`src/rtl/lcd_controller.sv`:
```
// HD44780-style character LCD write controller.
// After power-up it plays a fixed six-command init sequence, then accepts
// one command/character write at a time over a valid/ready handshake.
// Every LCD write is SETUP (2 clocks) -> PULSE (EN_CYCLES clocks) -> HOLD.
// For writes that return to IDLE, the final clock of the post-write wait is
// spent in IDLE with req_ready=1. That lets a held req_valid be accepted on
// the clock the wait ends, with no extra idle clock. Between init entries
// HOLD runs the full wait, because there is no handshake cycle to fold in.
module lcd_controller #(
  parameter int POWERUP_CYCLES = 750000,
  parameter int EN_CYCLES      = 12,
  parameter int SHORT_WAIT     = 2000,
  parameter int LONG_WAIT      = 82000
) (
  input  logic       clk,
  input  logic       rst,
  input  logic       req_valid,
  output logic       req_ready,
  input  logic       req_rs,
  input  logic [7:0] req_data,
  output logic       init_done,
  output logic [7:0] lcd_data,
  output logic       lcd_en,
  output logic       lcd_rs,
  output logic       lcd_rw,
  output logic       lcd_on,
  output logic       lcd_blon
);

  localparam int MAX_PL  = (POWERUP_CYCLES > LONG_WAIT) ? POWERUP_CYCLES : LONG_WAIT;
  localparam int MAX_PLS = (MAX_PL > SHORT_WAIT) ? MAX_PL : SHORT_WAIT;
  localparam int MAX_ALL = (MAX_PLS > EN_CYCLES) ? MAX_PLS : EN_CYCLES;
  localparam int CNT_W   = $clog2(MAX_ALL + 1);

  localparam logic [CNT_W-1:0] CNT_ZERO   = {CNT_W{1'b0}};
  localparam logic [CNT_W-1:0] CNT_ONE    = CNT_W'(1);
  localparam logic [CNT_W-1:0] CNT_TWO    = CNT_W'(2);
  localparam logic [CNT_W-1:0] PU_LAST    = CNT_W'(POWERUP_CYCLES - 1);
  localparam logic [CNT_W-1:0] SETUP_LAST = CNT_W'(1);
  localparam logic [CNT_W-1:0] EN_LAST    = CNT_W'(EN_CYCLES - 1);
  localparam logic [CNT_W-1:0] SHORT_LEN  = CNT_W'(SHORT_WAIT);
  localparam logic [CNT_W-1:0] LONG_LEN   = CNT_W'(LONG_WAIT);
  localparam logic [2:0]       LAST_IDX   = 3'd5;

  typedef enum logic [2:0] {
    ST_POWERUP = 3'd0,
    ST_SETUP   = 3'd1,
    ST_PULSE   = 3'd2,
    ST_HOLD    = 3'd3,
    ST_IDLE    = 3'd4
  } state_t;

  state_t           state_r, state_s;
  logic [CNT_W-1:0] cnt_r, cnt_s;
  logic [2:0]       idx_r, idx_s;
  logic             long_r, long_s;
  logic             en_s, rs_s, ready_s, done_s;
  logic [7:0]       data_s;
  logic [CNT_W-1:0] wait_len_s;

  // Init command ROM: function set x3, display on, clear, entry mode.
  function automatic logic [7:0] init_byte(input logic [2:0] i);
    logic [7:0] b;
    case (i)
      3'd0:    b = 8'h38;
      3'd1:    b = 8'h38;
      3'd2:    b = 8'h38;
      3'd3:    b = 8'h0C;
      3'd4:    b = 8'h01;
      3'd5:    b = 8'h06;
      default: b = 8'h00;
    endcase
    return b;
  endfunction

  // Clear-display and return-home commands need the long execution wait.
  function automatic logic needs_long(input logic rs, input logic [7:0] d);
    return (rs == 1'b0) && ((d == 8'h01) || (d == 8'h02) || (d == 8'h03));
  endfunction

  // Next-state and next-output logic for the write sequencer.
  always_comb begin
    state_s    = state_r;
    cnt_s      = cnt_r;
    idx_s      = idx_r;
    long_s     = long_r;
    en_s       = lcd_en;
    rs_s       = lcd_rs;
    data_s     = lcd_data;
    ready_s    = req_ready;
    done_s     = init_done;
    wait_len_s = long_r ? LONG_LEN : SHORT_LEN;
    case (state_r)
      ST_POWERUP: begin
        if (cnt_r == PU_LAST) begin
          state_s = ST_SETUP;
          cnt_s   = CNT_ZERO;
          idx_s   = 3'd0;
          rs_s    = 1'b0;
          data_s  = init_byte(3'd0);
          long_s  = needs_long(1'b0, init_byte(3'd0));
        end else begin
          cnt_s = cnt_r + CNT_ONE;
        end
      end
      ST_SETUP: begin
        if (cnt_r == SETUP_LAST) begin
          state_s = ST_PULSE;
          cnt_s   = CNT_ZERO;
          en_s    = 1'b1;
        end else begin
          cnt_s = cnt_r + CNT_ONE;
        end
      end
      ST_PULSE: begin
        if (cnt_r == EN_LAST) begin
          state_s = ST_HOLD;
          cnt_s   = CNT_ZERO;
          en_s    = 1'b0;
        end else begin
          cnt_s = cnt_r + CNT_ONE;
        end
      end
      ST_HOLD: begin
        if (!init_done && (idx_r != LAST_IDX)) begin
          // More init entries: full wait, then load the next one.
          if (cnt_r == (wait_len_s - CNT_ONE)) begin
            state_s = ST_SETUP;
            cnt_s   = CNT_ZERO;
            idx_s   = idx_r + 3'd1;
            rs_s    = 1'b0;
            data_s  = init_byte(idx_r + 3'd1);
            long_s  = needs_long(1'b0, init_byte(idx_r + 3'd1));
          end else begin
            cnt_s = cnt_r + CNT_ONE;
          end
        end else begin
          // Returning to IDLE: the IDLE clock is the last clock of the wait.
          if (cnt_r == (wait_len_s - CNT_TWO)) begin
            state_s = ST_IDLE;
            cnt_s   = CNT_ZERO;
            done_s  = 1'b1;
            ready_s = 1'b1;
          end else begin
            cnt_s = cnt_r + CNT_ONE;
          end
        end
      end
      ST_IDLE: begin
        if (req_valid && req_ready) begin
          state_s = ST_SETUP;
          cnt_s   = CNT_ZERO;
          rs_s    = req_rs;
          data_s  = req_data;
          long_s  = needs_long(req_rs, req_data);
          ready_s = 1'b0;
        end else begin
          ready_s = init_done;
        end
      end
      default: begin
        state_s = ST_POWERUP;
        cnt_s   = CNT_ZERO;
        idx_s   = 3'd0;
        en_s    = 1'b0;
        ready_s = 1'b0;
        done_s  = 1'b0;
      end
    endcase
  end

  // State, counters and all outputs are registered here.
  always_ff @(posedge clk) begin
    if (rst) begin
      state_r   <= ST_POWERUP;
      cnt_r     <= CNT_ZERO;
      idx_r     <= 3'd0;
      long_r    <= 1'b0;
      lcd_en    <= 1'b0;
      lcd_rs    <= 1'b0;
      lcd_data  <= 8'h00;
      lcd_on    <= 1'b0;
      lcd_rw    <= 1'b0;
      lcd_blon  <= 1'b0;
      req_ready <= 1'b0;
      init_done <= 1'b0;
    end else begin
      state_r   <= state_s;
      cnt_r     <= cnt_s;
      idx_r     <= idx_s;
      long_r    <= long_s;
      lcd_en    <= en_s;
      lcd_rs    <= rs_s;
      lcd_data  <= data_s;
      lcd_on    <= 1'b1;
      lcd_rw    <= 1'b0;
      lcd_blon  <= 1'b0;
      req_ready <= ready_s;
      init_done <= done_s;
    end
  end

endmodule

```
`config.mk`:
```
export PLATFORM = asap7
export DESIGN_NAME = lcd_controller
export DESIGN_NICKNAME = d
export VERILOG_FILES = /design/src/rtl/lcd_controller.sv
export SDC_FILE = /design/constraint.sdc
export NUM_CORES = 1
export LEC_CHECK = 0
export CELL_PAD_IN_SITES_DETAIL_PLACEMENT = 1
export CELL_PAD_IN_SITES_GLOBAL_PLACEMENT = 1
export CORE_MARGIN = 0.75
export CORE_UTILIZATION = 30
export CORNER = TC
export DETAILED_ROUTE_END_ITERATION = 16
export DONT_BUFFER_PORTS = 1
export GPL_TIMING_DRIVEN = 1
export MAX_ROUTING_LAYER = M5
export PLACE_DENSITY = 0.53
export SETUP_SLACK_MARGIN = 15.0
export SYNTH_ARGS = -nofsm -noshare
export SYNTH_HDL_FRONTEND = slang
export SYNTH_SLANG_ARGS = --single-unit
```
`constraint.sdc`:
```
# times in ps, capacitances in fF
create_clock -name clk -period 470 [get_ports clk]
set_input_delay 70.5 -clock clk [delete_from_list [all_inputs] [get_ports clk]]
set_output_delay 70.5 -clock clk [all_outputs]
set_load 2 [all_outputs]
```
==> metrics.md, run 1 <==
| Metric | Value |
|---|---|
| Status | `finished clean` |
| Clock Tree Root | `BUFx4` |
| DIE AREA | `160.7 um2` |
| Top Layer Used | `M5` |
| # rows | `41` |
| Crit-path max FO | `9` |
| Top-count cell post-synth | `INVx1` |
| Comb power frac | `32.0%` |
| WS Path Type | `register to register` |
| Crit end category | `register` |
| Total CTS buffers | `5` |
| Critical path depth | `7` |
| CTS tree | `done` |
| DR pass1 iterations | `3` |
| Mapped Area | `37.47 um2` |
| Worst Tran Pin Value | `185.0 ps` |
| I/O pin total | `27` |
| Switch Pwr | `107.4 uW` |
| Post-DP HPWL | `573 um` |
| Reg2reg path depth | `7` |
| Power Density | `7746 nW/um2` |
| Filler Cell Count | `695` |
| Max-cap viol count | `0` |
| Final setup viols | `0` |
| Crit path buffers/inverters | `0` |
| Via density | `6.892` |
| Reg2Reg Setup Slack | `80 ps` |
| Critical path data arrival time | `437 ps` |
| Vias in the first global route | `2512` |
| Leakage | `35.25 nW` |
| Asr flop ratio synth | `0%` |
| Tcrit/Tclk final | `82.93%` |
| Port bufs | `0` |
| FF-to-FF End | `cnt_r[19]` |
| R2R Path Start | `cnt_r[1]` |
| RSZ-0062 raised after global routing | `false` |
| Sum Neg Setup Slack | `0 ps` |
| Slew Viols, Final | `0` |
| Share of cells above drive strength 1 | `19.93%` |
| Crit-path cells | `OR4x1 -> OR5x1 -> OR5x1 -> OR4x1 -> XNOR2x1 -> OAI22x1 -> AND2x2` |
| Crit path launch type | `register` |
| CP Data Required Time | `517 ps` |
| Post-CTS sizing | `0` |
| Top post-synthesis cells by count | `42 x INVx1, 40 x DFFHQNx1, 28 x BUFx2` |
| Final ANT Viol Nets | `0` |
| Worst hold start | `rst` |
| Die span in y | `12.68 um` |
| M3 wire length | `365 um` |
| Critical path's slowest cell | `DFFHQNx1` |
| Max_slew headroom | `42.19%` |
| Reg power frac | `46.7%` |
| Syn_area_per_cell | `0.1164 um2` |
| Avg WL per Cell | `2.064 um` |
| Area of the multi-input gates | `21.68 um2` |
| Switching share of power | `35.65%` |
| Sequential share of the synthesized area | `31.13%` |
| Yosys top cell by area | `DFFHQNx1` |
| Hold-fix buffers, CTS | `1` |
| Total wire length | `801 um` |
| Antenna diodes | `0` |
| Yosys warnings | `1` |
| Core box area | `123.1 um2` |
| Primary FF master, synth | `DFFHQNx1` |
| Clock Skews | `2.969 ps` |
| Min-Delay Path Depth | `1` |
| Total gr overflow | `0` |
| Largest stage delay on the critical path | `79 ps` |
| Reg area | `11.66 um2` |
| Maximum vdd ir drop | `0.004098 V` |
| Cell family with most CP delay | `simple AND/OR/NAND/NOR gates` |
| Fmax | `2.566 GHz` |
| Synth Instances | `322` |
| Final min period | `389.8 ps` |
| DRC viols | `0` |
| Synth unique cells | `31` |
| Top cell type's share of synthesized area | `31.13%` |
| Worst hold-check path type | `input port to register` |
| RePlAce Congestion | `0.5877` |
| 1st-iter DRT viols | `78` |
| Int Pwr | `193.8 uW` |
| Synthesis-to-finish area growth | `3.773%` |
| Yosys reg bits | `40` |
| Vias | `2674` |
| WL M2 | `370 um` |
| Fin Hold WS | `4.801 ps` |
| Initial Util | `30.43%` |
| Worst-skew pair later-pin latency | `58 ps` |
| First-pass GRT wire length | `1292 um` |
| M4 Wirelength | `39 um` |
| Post-CTS setup buffers | `0` |
| Worst-path clk slew | `24 ps` |
| Largest net degree at the start of global routing | `29` |
| Clk network pwr share | `21.3%` |
| Clock sinks | `40` |
| Area contributors post-synth | `DFFHQNx1 31%, NAND2x1 6.1%, BUFx2 5.4%` |
| All-Layer GR Usage | `8.249%` |
| H-tree lvl count | `2` |
| Die Span X | `12.68 um` |
| Fin. Hold Viols | `0` |
| Nets | `317` |
| Worst-case clock buffer depth | `2` |
| Hold path endpoint | `cnt_r[3]` |
through the flow:
stage / utilization [%] / power [mW] / area, um2 / worst slack (ps) / cells
finish: 31.58 / 0.3012 / 38.88 / 80.23 / 388
global route: 31.58 / 0.3130 / 38.88 / 67.78 / 388
CTS: 31.52 / 0.3038 / 38.81 / 80.16 / 387
detailed placement: 30.80 / 0.2417 / 37.92 / 78.93 / 378
global placement: 30.80 / 0.2418 / 37.92 / 80.29 / 378
floorplan: - / 0.2395 / 37.51 / 104.3 / 323
worst max path at each step:
stage	slack, ps	start	to
6_report	80	cnt_r[1]	cnt_r[19]
2_1_floorplan	104	cnt_r[1]	cnt_r[18]
4_1_cts	80	cnt_r[1]	cnt_r[19]
3_3_place_gp	80	cnt_r[1]	cnt_r[19]
3_5_place_dp	79	cnt_r[1]	cnt_r[19]
5_1_grt	68	cnt_r[1]	cnt_r[19]
cell type report:
class | instances | share of cell area [%]
clock buffer | 7 | 1.912
clock inverter | 1 | 0.1875
inverter | 42 | 4.724
multi-input combinational | 209 | 55.76
sequential | 40 | 30.00
tap | 82 | 6.149
tie | 2 | 0.2250
timing repair buffer | 5 | 1.050
registers in the layout, summed over array words and instances, names as in the netlist, 3 cells and up:
register  cells
lcd_data      8
idx_r         3
cnt_r        20
state_r       3
power by group through the flow:
stage / combinational, mW / sequential (mW) / clock [mW]
floorplan: 0.104 / 0.135 / 0
detailed placement: 0.0964 / 0.145 / 0
global placement: 0.0962 / 0.146 / 0
finish: 0.0963 / 0.141 / 0.0641
CTS: 0.0969 / 0.141 / 0.0661
global route: 0.101 / 0.142 / 0.0695
logic make-up (layout without fill, tap and decap cells):
kind of cell	count (synthesis)	in the layout	share of synthesized area (%)
and+or+nand+nor	124	124	30.58
AOI/OAI and AO/OA	78	78	24.24
buffers and inverters	72	55	10.89
DFF	40	40	31.13
xor gates and xnor gates	7	7	3.035
other	1	2	0.1167
layout by cell type (no fill, tap or decap), drive strengths merged:
| cell | count |
|---|---|
| AO221 | 2 |
| OR4 | 10 |
| AND2 | 12 |
| OR5 | 3 |
| XOR2 | 2 |
| OR3 | 23 |
| AND3 | 15 |
| OAI22 | 9 |
| AOI21 | 9 |
| TIELO | 2 |
| AND5 | 7 |
| OAI21 | 11 |
| OA21 | 6 |
| OR2 | 6 |
| NAND2 | 26 |
| NOR3 | 1 |
| AO32 | 4 |
| BUF | 12 |
| AND4 | 7 |
| AOI211 | 2 |
| OA22 | 1 |
| OA31 | 1 |
| OA211 | 16 |
| AO21 | 17 |
| DFFHQN | 40 |
| XNOR2 | 5 |
| INV | 43 |
| NOR2 | 14 |
per-layer routing:
metal	global-route usage, %	vias to the layer above
M5	2.012	0
M6	-	0
M1	-	1077
M3	11.84	74
M7	-	-
M4	2.467	32
M2	14.71	1491
Note: power is estimated with default switching activity, not from simulation.
==> inputs of run 2 (changes only) <==
--- a/config.mk
+++ b/config.mk
@@ -5,6 +5,7 @@
 export SDC_FILE = /design/constraint.sdc
 export NUM_CORES = 1
 export LEC_CHECK = 0
+export ABC_AREA = 1
 export CELL_PAD_IN_SITES_DETAIL_PLACEMENT = 1
 export CELL_PAD_IN_SITES_GLOBAL_PLACEMENT = 1
 export CORE_MARGIN = 0.75
==> constraint.sdc (replaced) <==
# times in ps, capacitances in fF
create_clock -name clk -period 394 [get_ports clk]
set_input_delay 59.1 -clock clk [delete_from_list [all_inputs] [get_ports clk]]
set_output_delay 59.1 -clock clk [all_outputs]
set_load 2 [all_outputs]
==> metrics.md, run 2 <==
| Metric | Value |
|---|---|
| Status | `finished clean` |
| Sequential share of the synthesized area | `26.32% (-4.8 points)` |
| Maximum vdd ir drop | `0.001593 V (-61%)` |
| Antenna diodes | `0 (unchanged)` |
| Post-DP HPWL | `744.2 um (+30%)` |
| H-tree lvl count | `2 (unchanged)` |
| Largest stage delay on the critical path | `76 ps (-3 ps)` |
| Primary FF master, synth | `DFFHQNx1` |
| 1st-iter DRT viols | `27 (-65%)` |
| GRT M3 Usage | `13.87% (+2.0 points)` |
| Total gr overflow | `0 (unchanged)` |
| Reg with most FFs | `cnt_r` |
| Synthesis-to-finish area growth | `7.435%` |
| Final setup viols | `0 (unchanged)` |
| DRC viols | `0 (unchanged)` |
| WL M2 | `415 um (+12%)` |
| Critical path's slowest cell | `DFFHQNx1` |
| Yosys reg bits | `40 (unchanged)` |
| Top-count cell post-synth | `INVx1` |
| First-pass GRT wire length | `1518 um (+17%)` |
| CP startpoint | `cnt_r[3]` |
| Total wire length | `949 um (+18%)` |
| Final ANT Viol Nets | `0 (unchanged)` |
| Nets | `397 (+25%)` |
| Finished Layout Cells | `474 (+22%)` |
| Crit-path cells | `NOR2x1 -> NAND2x2 -> NOR3x1 -> AOI21x1 -> NOR3x2 -> NAND2x2 -> AND2x2 -> NOR2x2` |
| FF-to-FF End | `lcd_data[4]` |
| Initial Util | `30.84% (+0.42 points)` |
| All-Layer GR Usage | `8.885% (+0.64 points)` |
| R2R Path Start | `cnt_r[3]` |
| Asr flop ratio synth | `0% (unchanged)` |
| Cell family with most CP delay | `simple AND/OR/NAND/NOR gates` |
| Port bufs | `0 (unchanged)` |
| Fin. Hold Viols | `0 (unchanged)` |
| Reg2reg path depth | `8 (+1)` |
| Total CTS buffers | `5 (unchanged)` |
| Biggest regs | `cnt_r: 20 flops, lcd_data: 8 flops` |
| DIE AREA | `186.4 um2 (+16%)` |
| Crit path launch type | `register` |
| Critical Path End | `lcd_data[4]` |
| M4 Wirelength | `53 um (+36%)` |
| Sum Neg Setup Slack | `0 ps (unchanged)` |
| WS Path Type | `register to register` |
| Grt M2 use | `15.49% (+0.78 points)` |
| Area of the multi-input gates | `28.72 um2 (+32%)` |
| Max-cap viol count | `0 (unchanged)` |
| Yosys warnings | `1 (unchanged)` |
| RePlAce Congestion | `0.5620 (-4.4%)` |
| Critical path data arrival time | `402 ps (-35 ps)` |
| Die span in y | `13.65 um (+7.7%)` |
| Syn_area_per_cell | `0.1160 um2 (-0.29%)` |
| Worst hold-check path type | `input port to register` |
| Final min period | `345.8 ps (-44.01 ps)` |
| M3 wire length | `465 um (+27%)` |
| Power Density | `7543 nW/um2 (-2.6%)` |
| Core box area | `143.7 um2 (+17%)` |
| Total chip power | `359.2 uW (+19%)` |
| CTS tree | `done` |
| Reg area | `11.66 um2 (unchanged)` |
| Reg2Reg Setup Slack | `48 ps (-32 ps)` |
| Max reg flops | `20 (unchanged)` |
| Tcrit/Tclk final | `87.76% (+4.8 points)` |
| Via density | `6.143 (-11%)` |
| I/O pin total | `27 (unchanged)` |
| Post-CTS setup buffers | `0 (unchanged)` |
| Commonest non-fill, non-tap cell in the layout | `INVx1` |
| Die Span X | `13.65 um (+7.7%)` |
| Max_slew headroom | `39.14% (-3.0 points)` |
| Worst-skew pair later-pin latency | `59 ps (about the same)` |
| Critical path depth | `8 (+1)` |
| Synth unique cells | `31 (unchanged)` |
| Slew Viols, Final | `0 (unchanged)` |
| Leakage | `43.52 nW (+23%)` |
| Yosys top cell by area | `DFFHQNx1` |
| CP dominant cell by count | `NAND2x2` |
| Fmax | `2.892 GHz (+13%)` |
| Placed Instances | `465 (+23%)` |
| Final std cell area, no fill | `47.62 um2 (+22%)` |
| Worst Tran Pin Value | `194.7 ps (+9.750 ps)` |
| Mapped Area | `44.32 um2 (+18%)` |
| Top post-synthesis cells by count | `54 x INVx1, 50 x NAND2x1, 47 x NOR2x1` |
| Worst-case clock buffer depth | `2 (unchanged)` |
| Area contributors post-synth | `DFFHQNx1 26%, NAND2x1 9.9%, NOR2x1 9.3%` |
| # rows | `44 (+7.3%)` |
| CP Data Required Time | `450 ps (-67 ps)` |
| Top cell type's share of synthesized area | `26.32% (-4.8 points)` |
| Vias in the first global route | `2898 (+15%)` |
| Worst-path clk slew | `26 ps (+2 ps)` |
| Clock Skews | `3.795 ps (+0.8259 ps)` |
| Most used routing layer | `M2` |
| Vias | `2912 (+8.9%)` |
| Avg WL per Cell | `2.002 um (-3.0%)` |
| Share of cells above drive strength 1 | `19.69% (-0.25 points)` |
| Clock sinks | `40 (unchanged)` |
| Crit end category | `register` |
| Synth Instances | `382 (+19%)` |
| Largest net degree at the start of global routing | `21 (-28%)` |
| Global Route M4 Usage | `2.153% (-0.31 points)` |
| Clock Tree Root | `BUFx4` |
| Placed cell area | `46.32 um2 (+22%)` |
| RSZ-0062 raised after global routing | `false` |
| Crit path buffers/inverters | `0 (unchanged)` |
| Filler Cell Count | `856 (+23%)` |
| DR pass1 iterations | `3 (unchanged)` |
| Crit-path max FO | `16 (+7)` |
| Most frequent cells in the layout | `54 x INVx1, 50 x NAND2x1, 47 x NOR2x1` |
## run 2: changes by cell type after synthesis, sizes merged, moves of 7 or more
cell   delta
OA211    -16
AOI21    +24
NAND3    +13
NAND2    +29
OR4       -8
BUF      -16
OAI21     +9
OAI22     -9
INV      +15
NOR2     +40
NOR3      +7
OR3      -16
AND5      -7
## run 2: per-stage QoR
step | utilization (%) | worst slack [ps] | hold slack [ps]
5_1_grt | 33.14 | 25.12 | 0.7497
3_3_place_gp | 32.23 | 44.72 | 53.54
2_1_floorplan | - | 67.96 | 51.50
4_1_cts | 33.14 | 45.52 | 1.976
3_5_place_dp | 32.23 | 44.90 | 54.97
6_report | 33.14 | 48.24 | 3.616
## run 2: repair_timing
action | in CTS | in global routing
hold endpoints to repair | 20 | 0
hold buffers | 1 | 0
resized for setup | 0 | 0
## run 2: worst register-to-register path, stage delays in order (launching register included)
cell	delay [ps]
DFFHQNx1	76
NOR2x1	31
NAND2x2	31
NOR3x1	26
AOI21x1	39
NOR3x2	38
NAND2x2	51
AND2x2	40
NOR2x2	11
## run 2: worst min-delay path by stage
stage	start	to	slack [ps]	cells past startpoint
floorplan	req_ready	req_ready	51	1
global placement	req_ready	req_ready	54	1
detailed placement	req_ready	req_ready	55	1
CTS	rst	cnt_r[5]	2	2
global route	rst	cnt_r[5]	0.7	2
finish	rst	cnt_r[5]	4	2
## run 2: cell type report
type	instances	area share, %
tap	88	5.389
multi-input combinational	270	60.32
inverter	57	5.419
sequential	40	24.49
clock inverter	1	0.1531
clock buffer	7	2.419
timing repair buffer	9	1.623
tie	2	0.1837
## run 2: per-layer routing
metal / up-vias / part of all wire, %
M7: - / 0
M6: 0 / 0
M1: 1219 / -
M2: 1613 / 44
M5: 0 / 1.6
M3: 66 / 49
M4: 14 / 5.6
## run 2: power breakdown
part | internal [mW] | total (mW) | leakage, nW | switching, mW
registers | 0.139 | 0.149 | 8.79 | 0.0102
clock network | 0.0598 | 0.105 | 1.70 | 0.0455
logic | 0.0387 | 0.105 | 33.0 | 0.0662
## run 2: cells by family (layout without fill, tap and decap cells)
group           Yosys count  count (layout)  synth area share, %
compound gates           82              82                20.59
simple gates            180             180                41.32
buf+inv                  71              74                8.783
other cells               1               2              0.09868
xor+xnor                  8               8                2.895
flops                    40              40                26.32
==> inputs of run 3 (changes only) <==
--- a/config.mk
+++ b/config.mk
@@ -15,7 +15,7 @@
 export DONT_BUFFER_PORTS = 1
 export GPL_TIMING_DRIVEN = 1
 export MAX_ROUTING_LAYER = M5
-export PLACE_DENSITY = 0.53
+export PLACE_DENSITY_LB_ADDON = 0.1
 export SETUP_SLACK_MARGIN = 15.0
 export SYNTH_ARGS = -nofsm -noshare
 export SYNTH_HDL_FRONTEND = slang
==> metrics.md, run 3 (synthesis gave the netlist of run 2 again) <==
| Metric | Value |
|---|---|
| Most frequent cells in the layout | `54 x INVx1, 50 x NAND2x1, 47 x NOR2x1` |
| Vias in the first global route | `2907 (+0.31%)` |
| Max reg flops | `20 (unchanged)` |
| Max-cap viol count | `0 (unchanged)` |
| CP dominant cell by count | `NAND2x2` |
| CTS tree | `done` |
| Final ANT Viol Nets | `0 (unchanged)` |
| CP Data Required Time | `451 ps (about the same)` |
| Crit path launch type | `register` |
| Synthesis-to-finish area growth | `6.810%` |
| Worst Tran Pin Value | `194.7 ps (-0.05563 ps)` |
| WS Path Type | `register to register` |
| Reg with most FFs | `cnt_r` |
| Max_slew headroom | `39.16% (about the same)` |
| Leakage | `43.08 nW (-1.0%)` |
| Nets | `398 (+0.25%)` |
| Sum Neg Setup Slack | `0 ps (unchanged)` |
| Cell family with most CP delay | `simple AND/OR/NAND/NOR gates` |
| Total CTS buffers | `5 (unchanged)` |
| Antenna diodes | `0 (unchanged)` |
| Port bufs | `0 (unchanged)` |
| Share of cells above drive strength 1 | `19.90% (+0.21 points)` |
| RePlAce Congestion | `0.5943 (+5.7%)` |
| 1st-iter DRT viols | `30 (+11%)` |
| Crit path buffers/inverters | `0 (unchanged)` |
| Vias | `2916 (+0.14%)` |
| Status | `finished clean` |
| Reg power frac | `44.5% (+3.0 points)` |
| First-pass GRT wire length | `1515 um (-0.20%)` |
| Critical path's slowest cell | `DFFHQNx1` |
| Via density | `6.139 (about the same)` |
| Crit-path max FO | `16 (unchanged)` |
| Biggest regs | `cnt_r: 20 flops, lcd_data: 8 flops` |
| Fmax | `2.894 GHz (about the same)` |
| Worst-path clk slew | `24 ps (-2 ps)` |
| Power Density | `7047 nW/um2 (-6.6%)` |
| DRC viols | `0 (unchanged)` |
| Switch Pwr | `118.9 uW (-2.4%)` |
| Core box area | `143.7 um2 (unchanged)` |
| Post-DP HPWL | `751.9 um (+1.0%)` |
| Clk network pwr share | `24.1% (-5.2 points)` |
| Util after Layout | `32.94% (-0.19 points)` |
| DIE AREA | `186.4 um2 (unchanged)` |
| H-tree lvl count | `2 (unchanged)` |
| Clock sinks | `40 (unchanged)` |
| Initial Util | `30.84% (unchanged)` |
| Total gr overflow | `0 (unchanged)` |
| Comb power frac | `31.4% (+2.2 points)` |
| Commonest non-fill, non-tap cell in the layout | `INVx1` |
| Fin. Hold Viols | `0 (unchanged)` |
| Final setup viols | `0 (unchanged)` |
| Critical path data arrival time | `402 ps (about the same)` |
| All-Layer GR Usage | `8.929% (+0.045 points)` |
| Clock Skews | `3.940 ps (+0.1452 ps)` |
| Final min period | `345.5 ps (-0.2119 ps)` |
| Worst-skew pair later-pin latency | `59 ps (about the same)` |
| Crit end category | `register` |
| Worst-case clock buffer depth | `2 (unchanged)` |
| # rows | `44 (unchanged)` |
| Worst hold-check path type | `input port to register` |
| Die span in y | `13.65 um (unchanged)` |
| Slew Viols, Final | `0 (unchanged)` |
| Largest net degree at the start of global routing | `21 (unchanged)` |
| Tcrit/Tclk final | `87.70% (about the same)` |
| DR pass1 iterations | `3 (unchanged)` |
| Switching share of power | `35.65% (+1.7 points)` |
| Maximum vdd ir drop | `0.001461 V (-8.3%)` |
| Avg WL per Cell | `2.027 um (+1.3%)` |
| Die Span X | `13.65 um (unchanged)` |
| Clock Tree Root | `BUFx4` |
| Total wire length | `963 um (+1.5%)` |
| Crit-path cells | `NOR2x1 -> NAND2x2 -> NOR3x1 -> AOI21x1 -> NOR3x2 -> NAND2x2 -> AND2x2 -> NOR2x2` |
| Int Pwr | `214.6 uW (-9.6%)` |
| Largest stage delay on the critical path | `75 ps (about the same)` |
| I/O pin total | `27 (unchanged)` |
| RSZ-0062 raised after global routing | `false` |
==> run 3: cell types whose count changed in the layout (fill, tap and decap cells not counted) <==
cell / previous run / this run
BUFx2: 1 / 2
BUFx24: 1 / 0
BUFx3: 8 / 9
==> run 3: path summary, 6_finish.rpt <==
| path | start | endpoint | slack, ps | cells after the start |
|---|---|---|---|---|
| worst min register to register | req_ready | req_ready | 53 | 1 |
| worst min-delay path | rst | cnt_r[5] | 5 | 2 |
| worst max-delay path | cnt_r[3] | lcd_data[4] | 48 | 8 |
| worst max register to register | cnt_r[3] | lcd_data[4] | 48 | 8 |
==> run 3: repair_timing <==
| action | in CTS | in global routing |
|---|---|---|
| hold endpoints to repair | 20 | 0 |
| setup buffers | 0 | 0 |
| gates resized for setup | 0 | 0 |
| hold buffers | 1 | 0 |
==> run 3: power by group through the flow <==
stage / clock, mW / sequential, mW / combinational [mW]
6_report: 0.0803 / 0.148 / 0.105
5_1_grt: 0.0870 / 0.149 / 0.111
4_1_cts: 0.0829 / 0.149 / 0.107
3_5_place_dp: 0 / 0.154 / 0.104
3_3_place_gp: 0 / 0.154 / 0.104
2_1_floorplan: 0 / 0.153 / 0.0992
==> run 3: per-layer routing <==
| layer | vias to the layer above | GRT usage, % | routed length [um] |
|---|---|---|---|
| M3 | 57 | 14.35 | 485 |
| M5 | 0 | 1.587 | 14 |
| M2 | 1621 | 14.98 | 416 |
| M1 | 1222 | - | - |
| M7 | - | - | 0 |
| M6 | 0 | - | 0 |
| M4 | 16 | 2.241 | 46 |
==> run 3: area by class of cell <==
class	count	area [um2]
clock buffers	7	0.7873
clock inverters	1	0.07290
fillers	865	96.36
inverters	57	2.581
multi-input cells	270	28.72
flip-flops and latches	40	11.66
well taps	88	2.566
tie cells	2	0.08748
repair buffers	10	0.8602
==> run 3: per-stage QoR <==
step	hold WS (ps)	total power [mW]	area, um2	std cells	setup slack, ps
global route	0.5803	0.3477	47.34	475	28.78
finish	5.467	0.3336	47.34	475	48.45
CTS	3.159	0.3384	47.34	475	45.13
global placement	53.12	0.2585	46.41	466	43.18
floorplan	51.50	0.2518	44.37	383	67.96
detailed placement	53.82	0.2586	46.41	466	42.29
